[src/rtl/sram_spi_arbiter.sv]
// sram_spi_arbiter
// Shares one SPI serial SRAM between two byte-wide requesters (port 0: CPU,
// port 1: UART loader). Each access is one SPI frame: opcode, address, data,
// all MSB first, mode 0, two system clocks per serial bit.
//
// Ports
//   clk               system clock, everything on the rising edge
//   reset             synchronous, active-low
//   pN_req            access request, held until pN_ack
//   pN_we             1 = byte write, 0 = byte read
//   pN_addr           byte address (ADDR_W bits)
//   pN_wdata          write byte
//   pN_rdata          read byte, valid while pN_ack is high, kept afterwards
//   pN_ack            one-cycle completion pulse
//   sclk              SPI clock, idle low
//   sram_ce           SRAM chip enable, active low
//   si                serial data to SRAM
//   so                serial data from SRAM
//   busy              high whenever the FSM is not idle
module sram_spi_arbiter #(
  parameter int unsigned ADDR_W    = 16,
  parameter logic [7:0]  CMD_READ  = 8'h03,
  parameter logic [7:0]  CMD_WRITE = 8'h02
) (
  input  logic              clk,
  input  logic              reset,
  input  logic              p0_req,
  input  logic              p0_we,
  input  logic [ADDR_W-1:0] p0_addr,
  input  logic [7:0]        p0_wdata,
  output logic [7:0]        p0_rdata,
  output logic              p0_ack,
  input  logic              p1_req,
  input  logic              p1_we,
  input  logic [ADDR_W-1:0] p1_addr,
  input  logic [7:0]        p1_wdata,
  output logic [7:0]        p1_rdata,
  output logic              p1_ack,
  output logic              sclk,
  output logic              sram_ce,
  output logic              si,
  input  logic              so,
  output logic              busy
);

  // Frame length in bits and the width of the half-bit counter.
  localparam int unsigned N  = 16 + ADDR_W;
  localparam int unsigned CW = $clog2(2 * N);
  localparam logic [CW-1:0] LAST_CNT = CW'(2 * N - 1);
  // Index of the first data bit within the frame.
  localparam logic [CW-2:0] DATA_IDX = (CW - 1)'(8 + ADDR_W);

  typedef enum logic [1:0] {IDLE, SHIFT, DONE, GAP} state_t;

  state_t          state_q;
  logic [CW-1:0]   cnt_q;
  logic [N-1:0]    frame_q;
  logic [6:0]      rxByte_q;
  logic            gnt_q;
  logic            lastGnt_q;
  logic            we_q;
  logic            sclk_q;
  logic            ce_q;
  logic            si_q;
  logic            p0Ack_q;
  logic            p1Ack_q;
  logic [7:0]      p0Rdata_q;
  logic [7:0]      p1Rdata_q;

  logic            gnt_d;
  logic            selWe;
  logic [N-1:0]    frame_d;
  logic [CW-1:0]   cnt_d;
  logic [7:0]      rx_d;
  logic            dataSample;

  // Round-robin choice: on a tie the port not granted last wins, a lone
  // requester always wins. The full frame for the chosen port is built here
  // so it can be latched in one step; read frames carry zeros in the data
  // field so si stays low while the SRAM answers.
  always_comb begin
    gnt_d = 1'b0;
    if (p0_req && p1_req) begin
      gnt_d = ~lastGnt_q;
    end else if (p1_req) begin
      gnt_d = 1'b1;
    end
    selWe = gnt_d ? p1_we : p0_we;
    if (gnt_d) begin
      frame_d = {(p1_we ? CMD_WRITE : CMD_READ), p1_addr, (p1_we ? p1_wdata : 8'h00)};
    end else begin
      frame_d = {(p0_we ? CMD_WRITE : CMD_READ), p0_addr, (p0_we ? p0_wdata : 8'h00)};
    end
  end

  // Half-bit bookkeeping: odd counts are phase 1 (sclk high); so is sampled
  // at the end of phase 1 of each data bit, and the byte assembled so far
  // plus the current so bit forms the result on the final half-bit.
  always_comb begin
    cnt_d      = cnt_q + CW'(1);
    rx_d       = {rxByte_q, so};
    dataSample = cnt_q[0] && (cnt_q[CW-1:1] >= DATA_IDX);
  end

  // Main FSM. All SPI pins and acks are registered here so they change only
  // on clock edges. The frame is held in a shift register: its MSB is moved
  // to si at the start of every bit (entry into SHIFT and each phase-1 to
  // phase-0 transition).
  always_ff @(posedge clk) begin
    if (!reset) begin
      state_q   <= IDLE;
      cnt_q     <= '0;
      frame_q   <= '0;
      rxByte_q  <= '0;
      gnt_q     <= 1'b0;
      lastGnt_q <= 1'b1;
      we_q      <= 1'b0;
      sclk_q    <= 1'b0;
      ce_q      <= 1'b1;
      si_q      <= 1'b0;
      p0Ack_q   <= 1'b0;
      p1Ack_q   <= 1'b0;
      p0Rdata_q <= 8'h00;
      p1Rdata_q <= 8'h00;
    end else begin
      case (state_q)
        IDLE: begin
          if (p0_req || p1_req) begin
            state_q   <= SHIFT;
            gnt_q     <= gnt_d;
            lastGnt_q <= gnt_d;
            we_q      <= selWe;
            cnt_q     <= '0;
            ce_q      <= 1'b0;
            sclk_q    <= 1'b0;
            si_q      <= frame_d[N-1];
            frame_q   <= frame_d << 1;
          end
        end
        SHIFT: begin
          if (dataSample) begin
            rxByte_q <= rx_d[6:0];
          end
          if (cnt_q == LAST_CNT) begin
            state_q <= DONE;
            ce_q    <= 1'b1;
            sclk_q  <= 1'b0;
            si_q    <= 1'b0;
            if (gnt_q) begin
              p1Ack_q <= 1'b1;
              if (!we_q) begin
                p1Rdata_q <= rx_d;
              end
            end else begin
              p0Ack_q <= 1'b1;
              if (!we_q) begin
                p0Rdata_q <= rx_d;
              end
            end
          end else begin
            cnt_q  <= cnt_d;
            sclk_q <= cnt_d[0];
            if (cnt_q[0]) begin
              si_q    <= frame_q[N-1];
              frame_q <= frame_q << 1;
            end
          end
        end
        DONE: begin
          p0Ack_q <= 1'b0;
          p1Ack_q <= 1'b0;
          state_q <= GAP;
        end
        GAP: begin
          state_q <= IDLE;
        end
        default: begin
          state_q <= IDLE;
        end
      endcase
    end
  end

  assign sclk     = sclk_q;
  assign sram_ce  = ce_q;
  assign si       = si_q;
  assign p0_ack   = p0Ack_q;
  assign p1_ack   = p1Ack_q;
  assign p0_rdata = p0Rdata_q;
  assign p1_rdata = p1Rdata_q;
  assign busy     = (state_q != IDLE);

endmodule

[config.mk]
export PLATFORM = asap7
export DESIGN_NAME = sram_spi_arbiter
export DESIGN_NICKNAME = d
export VERILOG_FILES = /design/src/rtl/sram_spi_arbiter.sv
export SDC_FILE = /design/constraint.sdc
export NUM_CORES = 1
export LEC_CHECK = 0
export BUFFER_PORTS_ARGS = -buffer_cell BUFx2_ASAP7_75t_R
export CORE_UTILIZATION = 44
export CORNER = WC
export CTS_CLUSTER_DIAMETER = 5
export CTS_CLUSTER_SIZE = 24
export DETAILED_ROUTE_END_ITERATION = 10
export PLACE_DENSITY = 0.67
export SETUP_SLACK_MARGIN = 5.0
export SLEW_MARGIN = 20
export SYNTH_ARGS = -nofsm -noshare
export SYNTH_HDL_FRONTEND = slang
export SYNTH_SLANG_ARGS = --single-unit
[constraint.sdc]
# times in ps, capacitances in fF
create_clock -name clk -period 490 [get_ports clk]
set_input_delay 98 -clock clk [delete_from_list [all_inputs] [get_ports clk]]
set_output_delay 98 -clock clk [all_outputs]
set_load 0.5 [all_outputs]
[asap7_excerpts/config.mk]
# Excerpt of asap7/config.mk
# A value set with ?= is a default, which the design's own settings replace.
export DONT_USE_CELLS          = *x1p*_ASAP7* *xp*_ASAP7*
export DONT_USE_CELLS          += SDF* ICG*
export IO_PLACER_H             ?= M4
export IO_PLACER_V             ?= M5
export PLACE_DENSITY ?= 0.60
export MIN_ROUTING_LAYER       ?= M2
export MIN_CLK_ROUTING_LAYER   ?= M4
export MAX_ROUTING_LAYER       ?= M7
[asap7_excerpts/tech.lef]
# Excerpt of asap7/lef/asap7_tech_1x_201209.lef
LAYER M2
  TYPE ROUTING ;
  DIRECTION HORIZONTAL ;
  WIDTH 0.018 ;
  PITCH 0.045 0.036 ;
END M2
LAYER M3
  TYPE ROUTING ;
  DIRECTION VERTICAL ;
  PITCH 0.036 ;
  WIDTH 0.018 ;
END M3
LAYER M4
  TYPE ROUTING ;
  DIRECTION HORIZONTAL ;
  PITCH 0.048 ;
  WIDTH 0.024 ;
END M4
LAYER M5
  TYPE ROUTING ;
  DIRECTION VERTICAL ;
  PITCH 0.048 ;
  WIDTH 0.024 ;
END M5
LAYER M6
  TYPE ROUTING ;
  DIRECTION HORIZONTAL ;
  PITCH 0.064 ;
  WIDTH 0.032 ;
END M6
LAYER M7
  TYPE ROUTING ;
  DIRECTION VERTICAL ;
  PITCH 0.064 ;
  WIDTH 0.032 ;
  TYPE ROUTING ;
  DIRECTION VERTICAL ;
END M7
# Excerpt of asap7/lef/asap7sc7p5t_28_R_1x_220121a.lef
SITE asap7sc7p5t
  CLASS CORE ;
  SIZE 0.054 BY 0.270 ;
END asap7sc7p5t
[asap7_excerpts/setRC.tcl]
# Excerpt of asap7/setRC.tcl
# kohm/um and fF/um, for estimates until the routed wires are extracted.
set_layer_rc -layer M2 -resistance 4.62311E-02 -capacitance 1.84542E-01
set_layer_rc -layer M3 -resistance 3.63251E-02 -capacitance 1.53955E-01
set_layer_rc -layer M4 -resistance 2.03083E-02 -capacitance 1.89434E-01
set_layer_rc -layer M5 -resistance 1.93005E-02 -capacitance 1.71593E-01
set_layer_rc -layer M6 -resistance 1.18619E-02 -capacitance 1.76146E-01
set_layer_rc -layer M7 -resistance 1.25311E-02 -capacitance 1.47030E-01
set_wire_rc -signal -resistance 3.23151E-02 -capacitance 1.73323E-01
set_wire_rc -clock -resistance 5.13971E-02 -capacitance 1.44549E-01
[asap7_excerpts/cells.lib]
/* Parts of the Liberty data used for synthesis and timing (excerpt, values as in the source).
   Cells: for some kinds of gate, the type with the most instances after synthesis (run 1). It also
   covers part of the worst setup path after layout (run 1). Delay tables are given for some arcs of
   that path, cut to the rows and columns near its slews and loads. All files have the units and
   conditions of the first. Other cells, attributes and tables are omitted. */
/* asap7/lib/NLDM/asap7sc7p5t_INVBUF_RVT_SS_nldm_220122.lib.gz */
library (asap7sc7p5t_INVBUF_RVT_SS_nldm_211120) {
  delay_model : table_lookup;
  capacitive_load_unit (1,ff);
  leakage_power_unit : "1pW";
  time_unit : "1ps";
  voltage_unit : "1V";
  input_threshold_pct_fall : 50;
  input_threshold_pct_rise : 50;
  nom_temperature : 100;
  nom_voltage : 0.63;
  output_threshold_pct_fall : 50;
  output_threshold_pct_rise : 50;
  slew_lower_threshold_pct_fall : 10;
  slew_lower_threshold_pct_rise : 10;
  slew_upper_threshold_pct_fall : 90;
  slew_upper_threshold_pct_rise : 90;
  operating_conditions (PVT_0P63V_100C) {
    process : 1;
    temperature : 100;
    voltage : 0.63;
  }
  lu_table_template (delay_template_7x7_x1) {
    variable_1 : input_net_transition;
    variable_2 : total_output_net_capacitance;
  }
  cell (BUFx2_ASAP7_75t_R) {
    area : 0.0729;
    leakage_power () {
      value : 1885.9;
    }
    pin (Y) {
      direction : output;
      function : "A";
      max_capacitance : 92.16;
    }
    pin (A) {
      direction : input;
      capacitance : 0.5065;
    }
  }
  cell (BUFx3_ASAP7_75t_R) {
    area : 0.08748;
    pin (Y) {
      direction : output;
      function : "A";
      max_capacitance : 92.16;
      timing () {
        related_pin : "A";
        timing_sense : positive_unate;
        timing_type : combinational;
        cell_fall (delay_template_7x7_x1) {
          index_1 ("10, 20, 40");
          index_2 ("5.76, 11.52, 23.04");
          values ( \
            "35.4588, 45.4512, 64.3912", \
            "39.1304, 49.1311, 68.0859", \
            "46.0787, 56.0753, 74.8951" \
          );
        }
      }
    }
    pin (A) {
      direction : input;
      capacitance : 0.587707;
    }
  }
  cell (INVx1_ASAP7_75t_R) {
    area : 0.04374;
    leakage_power () {
      value : 707.158;
    }
    pin (Y) {
      direction : output;
      function : "!A";
      max_capacitance : 46.08;
      timing () {
        related_pin : "A";
        timing_sense : negative_unate;
        timing_type : combinational;
        cell_rise (delay_template_7x7_x1) {
          index_1 ("20, 40");
          index_2 ("0.72, 1.44");
          values ( \
            "15.21, 20.0288", \
            "20.1677, 26.8262" \
          );
        }
      }
    }
    pin (A) {
      direction : input;
      capacitance : 0.578766;
    }
  }
}
/* asap7/lib/NLDM/asap7sc7p5t_OA_RVT_SS_nldm_211120.lib.gz */
library (asap7sc7p5t_OA_RVT_SS_nldm_211120) {
  lu_table_template (delay_template_7x7_x1) {
    variable_1 : input_net_transition;
    variable_2 : total_output_net_capacitance;
  }
  cell (OA211x2_ASAP7_75t_R) {
    area : 0.11664;
    leakage_power () {
      value : 2244.72;
    }
    pin (Y) {
      direction : output;
      function : "(A1 * B * C) + (A2 * B * C)";
      max_capacitance : 92.16;
    }
    pin (A1) {
      direction : input;
      capacitance : 0.452518;
    }
    pin (A2) {
      direction : input;
      capacitance : 0.481403;
    }
    pin (B) {
      direction : input;
      capacitance : 0.364942;
    }
    pin (C) {
      direction : input;
      capacitance : 0.375156;
    }
  }
  cell (OA21x2_ASAP7_75t_R) {
    area : 0.10206;
    pin (Y) {
      direction : output;
      function : "(A1 * B) + (A2 * B)";
      max_capacitance : 92.16;
      timing () {
        related_pin : "A1";
        timing_sense : positive_unate;
        timing_type : combinational;
        cell_fall (delay_template_7x7_x1) {
          index_1 ("20, 40");
          index_2 ("1.44, 2.88");
          values ( \
            "39.8877, 45.1951", \
            "44.634, 49.9064" \
          );
        }
      }
    }
    pin (A1) {
      direction : input;
      capacitance : 0.513005;
    }
    pin (A2) {
      direction : input;
      capacitance : 0.542924;
    }
    pin (B) {
      direction : input;
      capacitance : 0.531608;
    }
  }
}
/* asap7/lib/NLDM/asap7sc7p5t_SEQ_RVT_SS_nldm_220123.lib */
library (asap7sc7p5t_SEQ_RVT_SS_nldm_220123) {
  lu_table_template (delay_template_7x7) {
    variable_1 : input_net_transition;
    variable_2 : total_output_net_capacitance;
  }
  cell (DFFHQNx1_ASAP7_75t_R) {
    area : 0.2916;
    leakage_power () {
      value : 3148.24;
    }
    pin (QN) {
      direction : output;
      function : "IQN";
      max_capacitance : 46.08;
      timing () {
        related_pin : "CLK";
        timing_sense : non_unate;
        timing_type : rising_edge;
        cell_fall (delay_template_7x7) {
          index_1 ("20, 40");
          index_2 ("0.72, 1.44");
          values ( \
            "74.375, 82.6789", \
            "81.2066, 89.5065" \
          );
        }
      }
    }
    pin (CLK) {
      direction : input;
      capacitance : 0.446638;
    }
    pin (D) {
      direction : input;
      capacitance : 0.524726;
    }
    ff (IQN,IQNN) {
      clocked_on : "CLK";
      next_state : "!D";
    }
  }
}
/* asap7/lib/NLDM/asap7sc7p5t_SIMPLE_RVT_SS_nldm_211120.lib.gz */
library (asap7sc7p5t_SIMPLE_RVT_SS_nldm_211120) {
  lu_table_template (delay_template_7x7_x1) {
    variable_1 : input_net_transition;
    variable_2 : total_output_net_capacitance;
  }
  cell (AND2x2_ASAP7_75t_R) {
    area : 0.08748;
    pin (Y) {
      direction : output;
      function : "(A * B)";
      max_capacitance : 92.16;
      timing () {
        related_pin : "A";
        timing_sense : positive_unate;
        timing_type : combinational;
        cell_rise (delay_template_7x7_x1) {
          index_1 ("40, 80, 160");
          index_2 ("1.44, 2.88, 5.76");
          values ( \
            "37.2507, 42.8406, 52.8431", \
            "44.7784, 50.621, 60.8046", \
            "55.4536, 61.563, 71.9783" \
          );
        }
      }
    }
    pin (A) {
      direction : input;
      capacitance : 0.447496;
    }
    pin (B) {
      direction : input;
      capacitance : 0.490388;
    }
  }
  cell (NAND2x1_ASAP7_75t_R) {
    area : 0.08748;
    leakage_power () {
      value : 1019.9;
    }
    pin (Y) {
      direction : output;
      function : "(!A) + (!B)";
      max_capacitance : 46.08;
      timing () {
        related_pin : "B";
        timing_sense : negative_unate;
        timing_type : combinational;
        cell_fall (delay_template_7x7_x1) {
          index_1 ("80, 160");
          index_2 ("0.72, 1.44, 2.88");
          values ( \
            "22.5577, 29.4689, 40.4363", \
            "28.3729, 38.0318, 53.0942" \
          );
        }
      }
    }
    pin (A) {
      direction : input;
      capacitance : 0.924899;
    }
    pin (B) {
      direction : input;
      capacitance : 0.924444;
    }
  }
}
* Use of the excerpt's cells after synthesis (run 1)
** Cells by type
- DFFHQNx1 :: number 70, area of all instances 20.412 um^2
- OA211x2 :: number 69, area of all instances 8.048 um^2
- BUFx2 :: number 54, area of all instances 3.937 um^2
- NAND2x1 :: number 50, area of all instances 4.374 um^2
- INVx1 :: number 42, area of all instances 1.837 um^2
- OA21x2 :: number 27, area of all instances 2.756 um^2
- AND2x2 :: number 11, area of all instances 0.962 um^2
- BUFx3 :: number 4, area of all instances 0.350 um^2
- other types (19) :: number 111, area of all instances 11.197 um^2
- all cells :: number 438, area of all instances 53.873 um^2

* Slew, load and delay along the final worst setup path (run 1)
With extracted wires. A load is pins plus wire; the timer also models wire resistance, so a delay can differ from the table's value at that load.
** Start of the path
- Path type :: register -> register
- Launch clock arrival :: 89.7 ps
** Arc by arc
- DFFHQNx1 :: timing arc CLK->QN, transitions rise->fall, input wire delay 0.0 ps, slew at the input 36.2 ps, load 1.40 fF, arc delay 87.7 ps, arrival at the output 177.4 ps
- BUFx3 :: timing arc A->Y, transitions fall->fall, input wire delay 0.1 ps, slew at the input 39.3 ps, load 6.28 fF, arc delay 46.4 ps, arrival at the output 223.9 ps
- INVx1 :: timing arc A->Y, transitions fall->rise, input wire delay 0.5 ps, slew at the input 29.4 ps, load 1.43 fF, arc delay 23.1 ps, arrival at the output 247.4 ps
- BUFx2 :: timing arc A->Y, transitions rise->rise, input wire delay 0.0 ps, slew at the input 28.2 ps, load 7.50 fF, arc delay 52.9 ps, arrival at the output 300.4 ps
- AND2x2 :: timing arc A->Y, transitions rise->rise, input wire delay 0.7 ps, slew at the input 61.0 ps, load 3.88 fF, arc delay 50.2 ps, arrival at the output 351.2 ps
- BUFx6f :: timing arc A->Y, transitions rise->rise, input wire delay 0.6 ps, slew at the input 37.7 ps, load 37.13 fF, arc delay 57.6 ps, arrival at the output 409.4 ps
- NAND2x1 :: timing arc B->Y, transitions rise->fall, input wire delay 25.9 ps, slew at the input 130.5 ps, load 0.48 fF, arc delay 23.3 ps, arrival at the output 458.6 ps
- OA211x2 :: timing arc B->Y, transitions fall->fall, input wire delay 0.0 ps, slew at the input 30.4 ps, load 0.76 fF, arc delay 58.3 ps, arrival at the output 516.9 ps
- OA21x2 :: timing arc A1->Y, transitions fall->fall, input wire delay 0.1 ps, slew at the input 23.1 ps, load 0.59 fF, arc delay 37.5 ps, arrival at the output 554.4 ps
** At the end point
- Arrival :: 554.5 ps
- Required time :: 576.6 ps
- Path slack :: 22.1 ps

==> flow_summary.ini, run 1 <==
[critical_path]
critPathLaunchType = register
cp.required_ps = 577
end_kind = register
critPathKind = reg -> reg
cp_max_fo = 47
arrival_ps = 554

[worst_hold_path]
hp-class = in -> reg

[die]
die_w_um = 13.1
die_h_um = 13.1
ios = 77
num_rows = 40
core_um2 = 119
start_util_pct = 45.3
die_area_um2 = 171

[finish]
most-common-layout-cells = 89 x BUFx2, 70 x DFFHQNx1, 69 x OA211x2, 50 x NAND2x1, 42 x INVx1
final_common_cell = BUFx2
multiInputGateArea_um2 = 26.6
area_growth_pct = 12.1
fillers = 633
fin_nets = 535
n_antenna_cell = 0
regArea_um2 = 20.4
drive_gt1_share_pct = 46.6

[clock_tree]
cts_sinks = 70
cts-buffers-inserted = 9
postCtsHoldBufs = 0
clk_path_buf_depth = 2
cts_tree = built
root_buffer = BUFx4
post_cts_resized = 0
htreeDepth = 3
clkLatencyLatePin_ps = 91
clkTransAtPathRegs_ps = 39
postCtsSetupBuffers = 0

[timing]
finalSetupTns_ps = 0
hold_ws_ps = 56.0
min_period_ps = 468
tightestPinTransition_ps = 176
period_share_pct = 95.5
fin_ws_ps = 22.1
slew_headroom_pct = 45.0
finalHoldViolations = 0
grt_setup_unrepaired = false
finalSetupViolations = 0
clock_skew_ps = 6.30
drv_slew = 0
fmax_ghz = 2.14

[placement]
gp_congestion = 0.556
place_ws_ps = 28.5
io_buffer_count = 76
dpl.hpwl_um = 678

[power_and_ir_drop]
power_density_mw_per_mm2 = 5020
p_clk_share_pct = 36.3
seqPwrFrac_pct = 47.8
netSwitchingPower_w = 0.0000771
switching_share_pct = 25.4
p_int_w = 0.000225
power.total_w = 0.000303
peakVddDrop_mv = 2.29
p_leak_nw = 770
p_comb_share_pct = 15.8

[routing]
ant_nets = 0
viasPerCell = 6.78
wirelength_um = 938
drt_iter0_drc = 119
via_count = 3832
drc_errors = 0
firstDrtPassIters = 3
wire_per_inst_um = 1.66

[global_route]
grt_pass1_vias = 3654
grt_pass1_wl_um = 1570
grtUsageTotal_pct = 6.92
grt_overflow_total = 0
grt_max_degree = 50

[yosys]
yosysSeqAreaShare_pct = 37.9
synth.area.top_cells = DFFHQNx1 38%, OA211x2 15%, NAND2x1 8.1%
synthesis.area_per_instance_um2 = 0.123
ys_seq_elements = 70
syn_nets = 493
yosysTopAreaCell = DFFHQNx1
synth.distinct_cells = 27
yosys.area.top_type_share_pct = 37.9
ys_warn_count = 1
syn_area_um2 = 53.9
synth_cells = 438

[run]
maxCapViolCount = 0

[run_status]
run_status = finished, final reports clean
## synth_stat cells
cell      instances
OA221x2           1
AOI211x1          1
BUFx6f            4
INVx1            42
AND4x1            2
DFFHQNx1         70
AO33x2            1
OR2x2             6
OA21x2           27
BUFx2            54
AO21x1           28
BUFx4f            1
BUFx3             4
AO32x1            8
AND5x1            1
NAND2x1          50
OR4x1             3
AND2x4            1
OA211x2          69
OAI21x1           5
OR3x1             8
AND3x1            9
NOR2x1           25
AO22x1            1
AO221x1           1
AND2x2           11
OAI22x1           5
## final cells by class
type / count / share of cell area, %
multi-input combinational: 263 / 44.1
sequential: 70 / 33.8
timing repair buffer: 94 / 11.6
tap: 80 / 3.86
inverter: 42 / 3.04
clock buffer: 12 / 2.92
clock inverter: 4 / 0.652
## logic make-up after synthesis
kind of cell | count (synthesis) | share of synthesized area [%]
DFF | 70 | 37.9
AOI/OAI and AO/OA | 147 | 30.3
and+or+nand+nor | 116 | 19.1
buffers and inverters | 105 | 12.7
## final timing paths
path	startpoint	endpoint	slack (ps)	cells after the start
max reg2reg	state_q[0]	frame_q[3]	22	8
max	state_q[0]	frame_q[3]	22	8
min	so	p1_rdata[0]	56	2
min reg2reg	frame_q[25]	frame_q[25]	90	1
## power by group through the flow
stage                     registers (W)  logic (W)  clock network (W)
after floorplan                0.000150  0.0000408                  0
after global placement         0.000150  0.0000475                  0
after detailed placement       0.000150  0.0000480                  0
after CTS                      0.000145  0.0000481           0.000112
after global routing           0.000145  0.0000506           0.000115
final                          0.000145  0.0000480           0.000110
## state kept, by name (all words and copies together) (netlist names)
| register | cells |
|---|---|
| rxByte_q | 7 |
| sclk | 1 |
| p1_ack | 1 |
| si | 1 |
| frame_q | 31 |
| we_q | 1 |
| p0_ack | 1 |
| state_q | 2 |
| gnt_q | 1 |
| lastGnt_q | 1 |
| p1_rdata | 8 |
| sram_ce | 1 |
| p0_rdata | 8 |
| cnt_q | 6 |
## routing by layer
metal,up-vias,wire length [um],track usage (%)
M7,-,0,0
M2,2028,380,15.5
M5,0,51,2.90
M6,0,0,0
M1,1572,-,-
M3,180,427,13.0
M4,52,79,2.60
## through the flow
stage | area (um^2) | instances | util (%)
2_1_floorplan | 53.9 | 438 | -
3_3_place_gp | 58.2 | 549 | 48.9
3_5_place_dp | 58.2 | 549 | 48.9
4_1_cts | 60.4 | 565 | 50.8
5_1_grt | 60.4 | 565 | 50.8
6_report | 60.4 | 565 | 50.8
## worst max-delay path: stages (launching register included)
cell and delay (ps):
DFFHQNx1 88, BUFx3 46, INVx1 23, BUFx2 53, AND2x2 50, BUFx6f 58, NAND2x1 23, OA211x2 58
OA21x2 37
Power figures use the tool's default switching activity.
==> inputs of run 2 (changes only) <==
--- a/config.mk
+++ b/config.mk
@@ -9,4 +9,5 @@
 export CORE_UTILIZATION = 44
 export CORNER = WC
+export CTS_BUF_LIST = BUFx4_ASAP7_75t_R
 export CTS_CLUSTER_DIAMETER = 5
 export CTS_CLUSTER_SIZE = 24
@@ -18,2 +19,3 @@
 export SYNTH_HDL_FRONTEND = slang
 export SYNTH_SLANG_ARGS = --single-unit
+export TNS_END_PERCENT = 20
==> constraint.sdc (replaced) <==
# times in ps, capacitances in fF
create_clock -name clk -period 490 [get_ports clk]
set_input_delay 24.5 -clock clk [delete_from_list [all_inputs] [get_ports clk]]
set_output_delay 24.5 -clock clk [all_outputs]
set_load 0.5 [all_outputs]
==> run 2 against run 1 <==
Against the previous run: wire length increased by 1.2%; sequential cell count unchanged; clock-buffer cell count decreased by 2; sequential share of layout area increased by 0.34 points; clock power decreased by 31%; design area decreased by 0.99%; clock skew decreased by 0.077 ps; power decreased by 11%; die area unchanged; largest power group unchanged.
==> flow_summary.ini, run 2 (synthesis results as in run 1) <==
[routing]
via_count = 3829
drc_errors = 0
firstDrtPassIters = 4
wirelength_um = 949
drt_iter0_drc = 94
viasPerCell = 6.77
wire_per_inst_um = 1.68
ant_nets = 0

[clock_tree]
post_cts_resized = 0
clk_path_buf_depth = 2
clkLatencyLatePin_ps = 91
postCtsSetupBuffers = 0
cts_tree = built
root_buffer = BUFx4
htreeDepth = 3
cts_sinks = 70
clkTransAtPathRegs_ps = 33
cts-buffers-inserted = 9

[power_and_ir_drop]
p_clk_share_pct = 28.1
p_leak_nw = 755
seqPwrFrac_pct = 53.9
p_int_w = 0.000198
switching_share_pct = 26.2
p_comb_share_pct = 18.0
netSwitchingPower_w = 0.0000707
power_density_mw_per_mm2 = 4510
peakVddDrop_mv = 2.90
power.total_w = 0.000270

[placement]
placed_area_um2 = 58.4
dpl.hpwl_um = 692
io_buffer_count = 76
gp_congestion = 0.570

[timing]
finalSetupViolations = 0
grt_setup_unrepaired = false
tightestPinTransition_ps = 193
min_period_ps = 449
slew_headroom_pct = 39.6
fmax_ghz = 2.23
period_share_pct = 91.7
drv_slew = 0
clock_skew_ps = 6.22
finalHoldViolations = 0
finalSetupTns_ps = 0

[critical_path]
r2r_slack_ps = 41
cp.required_ps = 556
cp_max_fo = 48
arrival_ps = 515
critPathKind = reg -> reg
critPathLaunchType = register
end_kind = register

[die]
num_rows = 40
die_area_um2 = 171
die_h_um = 13.1
core_um2 = 119
ios = 77
die_w_um = 13.1
start_util_pct = 45.3

[finish]
area_growth_pct = 11.0
most-common-layout-cells = 89 x BUFx2, 70 x DFFHQNx1, 69 x OA211x2, 50 x NAND2x1, 42 x INVx1
drive_gt1_share_pct = 46.7
regMostFlops = frame_q
fillers = 619
regArea_um2 = 20.4
multiInputGateArea_um2 = 26.6
largest_reg_flops = 31
final_util_pct = 50.3
design_area_um2 = 59.8
final_common_cell = BUFx2
fin_nets = 537
n_antenna_cell = 0

[global_route]
grtUsageTotal_pct = 7.08
grt_overflow_total = 0
grt_max_degree = 49
grt_pass1_vias = 3725
grt_pass1_wl_um = 1570

[worst_hold_path]
hp-class = in -> reg

[run]
maxCapViolCount = 0

[run_status]
run_status = finished, final reports clean
## run 2: changes by cell type in the layout (fill, tap and decap cells not counted)
cell / before / now
INVx2: 0 / 2
BUFx4: 9 / 10
INVx5: 2 / 0
INVx3: 1 / 3
BUFx3: 3 / 5
BUFx6f: 1 / 2
INVx6: 1 / 0
BUFx24: 1 / 0
BUFx10: 2 / 0
BUFx5: 1 / 0
## run 2: timing repair
action / CTS / global route
hold buffers: 1 / 0
endpoints found under the setup margin: 0 / 0
hold endpoints to repair: 3 / 0
## run 2: layer usage
metal  wire, um  share of wire [%]  vias up  GRT usage [%]
M1            -                  -     1575              -
M2          381                 40     2004           15.6
M3          433                 46      195           13.2
M4           83                8.7       55           3.00
M5           50                5.3        0           3.12
M6            0                  0        0              0
M7            0                  0        -              0
## run 2: power by group through the flow
stage	combinational (W)	sequential, W	clock (W)
3_3_place_gp	0.0000480	0.000150	0
3_5_place_dp	0.0000483	0.000150	0
2_1_floorplan	0.0000408	0.000150	0
5_1_grt	0.0000510	0.000145	0.0000814
6_report	0.0000485	0.000145	0.0000758
4_1_cts	0.0000486	0.000145	0.0000774
## run 2: worst max-delay path, stage by stage (launching register included)
cell and delay [ps]:
DFFHQNx1 97, OR3x1 60, OA221x2 67, AND2x4 75, OA211x2 92, AOI211x1 24
## run 2: metrics by stage
step | setup slack (ps) | std cells | hold WS [ps]
after floorplan | 48.3 | 438 | 55.2
after global placement | 55.2 | 550 | 85.9
after detailed placement | 51.6 | 550 | 86.5
after CTS | 45.1 | 566 | 8.78
after global routing | 28.2 | 566 | 5.95
final | 40.8 | 566 | 12.2
## run 2: path summary, 6_finish.rpt
| kind | endpoint | cells after the start | from |
|---|---|---|---|
| worst min register to register | frame_q[25] | 1 | frame_q[25] |
| worst max register to register | frame_q[25] | 5 | cnt_q[0] |
| worst max-delay path | frame_q[25] | 5 | cnt_q[0] |
| worst min-delay path | p0_rdata[0] | 3 | so |
## run 2: final cells by class
type	instances	share of cell area, %
flip-flops and latches	70	34.1
repair buffers	96	12.1
clock buffers	10	1.71
well taps	80	3.90
multi-input cells	263	44.6
clock inverters	5	0.561
inverters	42	3.07
==> inputs of run 3 (changes only) <==
- PLACE_DENSITY: 0.67 -> 0.66
- clock period: 490 -> 482 ps (I/O delays scaled with it)
==> run 3 against run 2 <==
Against the previous run: clock skew is 0.20 ps higher; wire length is 2.0% higher; critical path depth increased by 3; non-clock buffer count did not move; design area barely moved; final cell count rose by 0.18%; critical path type unchanged; largest power group unchanged.
==> flow_summary.ini, run 3 (synthesis results as in run 1) <==
[global_route]
grt_pass1_vias = 3689
grt_pass1_wl_um = 1630
grtUsageTotal_pct = 7.32
grt_overflow_total = 0
grt_max_degree = 49

[critical_path]
path_common_cell = BUFx2
end_kind = register
arrival_ps = 547
critPathKind = reg -> reg
cp.required_ps = 568
critPathLaunchType = register
crit_slowest_cell = DFFHQNx1
slowest_delay_ps = 86
cp_max_fo = 10
r2r_slack_ps = 21
crit_path_cell_trace = BUFx2 -> INVx1 -> BUFx2 -> AND2x2 -> BUFx2 -> NAND2x1 -> OA211x2 -> OA21x2

[die]
die_w_um = 13.1
ios = 77
num_rows = 40
core_um2 = 119
start_util_pct = 45.3
die_h_um = 13.1
die_area_um2 = 171

[clock_tree]
cts-buffers-inserted = 9
clkTransAtPathRegs_ps = 35
cts_tree = built
htreeDepth = 3
cts_sinks = 70
clkLatencyLatePin_ps = 91
clk_path_buf_depth = 2
root_buffer = BUFx4

[placement]
dpl.hpwl_um = 695
place_ws_ps = 26.7
io_buffer_count = 76
gp_congestion = 0.537
placed_area_um2 = 58.4

[timing]
fmax_ghz = 2.17
hold_ws_ps = 10.9
tightestPinTransition_ps = 228
slew_headroom_pct = 28.6
finalHoldViolations = 0
grt_setup_unrepaired = false
period_share_pct = 95.7
finalSetupViolations = 0
clock_skew_ps = 6.42
fin_ws_ps = 20.7
drv_slew = 0
min_period_ps = 461
finalSetupTns_ps = 0

[finish]
design_area_um2 = 59.9
final_util_pct = 50.3
drive_gt1_share_pct = 46.8
most-common-layout-cells = 91 x BUFx2, 70 x DFFHQNx1, 69 x OA211x2, 50 x NAND2x1, 42 x INVx1
fin_nets = 537
area_growth_pct = 11.1
n_antenna_cell = 0
regMostFlops = frame_q
largest_reg_flops = 31
final_common_cell = BUFx2

[power_and_ir_drop]
power_density_mw_per_mm2 = 4590
peakVddDrop_mv = 2.54
p_leak_nw = 756

[routing]
wire_per_inst_um = 1.71
viasPerCell = 6.67
via_count = 3783
wirelength_um = 968
drc_errors = 0
wl_m4_um = 72
firstDrtPassIters = 4
wl_m3_um = 445
ant_nets = 0
drt_iter0_drc = 132
wl_m2_um = 403

[run]
maxCapViolCount = 0

[worst_hold_path]
hp-class = in -> reg

[run_status]
run_status = finished, final reports clean
==> run 3: cell types whose count changed in the layout (fill, tap and decap cells not counted), sizes merged <==
cell	before	now
INV	47	48
==> run 3: per-stage QoR <==
stage,power [W],instances
after floorplan,0.000193,438
after global placement,0.000202,550
after detailed placement,0.000202,550
after CTS,0.000276,567
after global routing,0.000283,567
final,0.000274,567
==> run 3: worst paths after layout <==
path / start / end / depth (start not counted)
max: state_q[0] / frame_q[23] / 8
max reg2reg: state_q[0] / frame_q[23] / 8
min reg2reg: frame_q[25] / frame_q[25] / 1
min: so / p1_rdata[0] / 3
==> run 3: metal layers <==
metal,track usage (%),vias up
M7,0,-
M6,0,0
M5,2.75,2
M4,2.98,57
M3,13.8,165
M2,16.5,1983
M1,-,1576
==> run 3: power breakdown <==
part	switching, W	internal, W
logic	0.0000222	0.0000264
registers	0.00000465	0.000143
clock network	0.0000458	0.0000319
total	0.0000726	0.000201
==> run 3: timing repair <==
item | in CTS | in global routing
setup buffers | 0 | 0
resized for setup | 0 | 1
hold endpoints to repair | 3 | 0
hold buffers | 1 | 0
endpoints found under the setup margin | 0 | 5
==> run 3: worst max-delay path: cells and delay by family, from the launching register on <==
kind	cells	cell delay, ps
buffers and inverters	4	195
AO/OA/AOI/OAI	2	91
flip-flops	1	86
AND/OR/NAND/NOR	2	82
==> run 3: final cells by class <==
class	count	area (um^2)
clock buffers	10	1.02
clock inverters	6	0.365
fillers	633	59.1
inverters	42	1.84
multi-input cells	263	26.7
flip-flops and latches	70	20.4
well taps	80	2.33
repair buffers	96	7.22
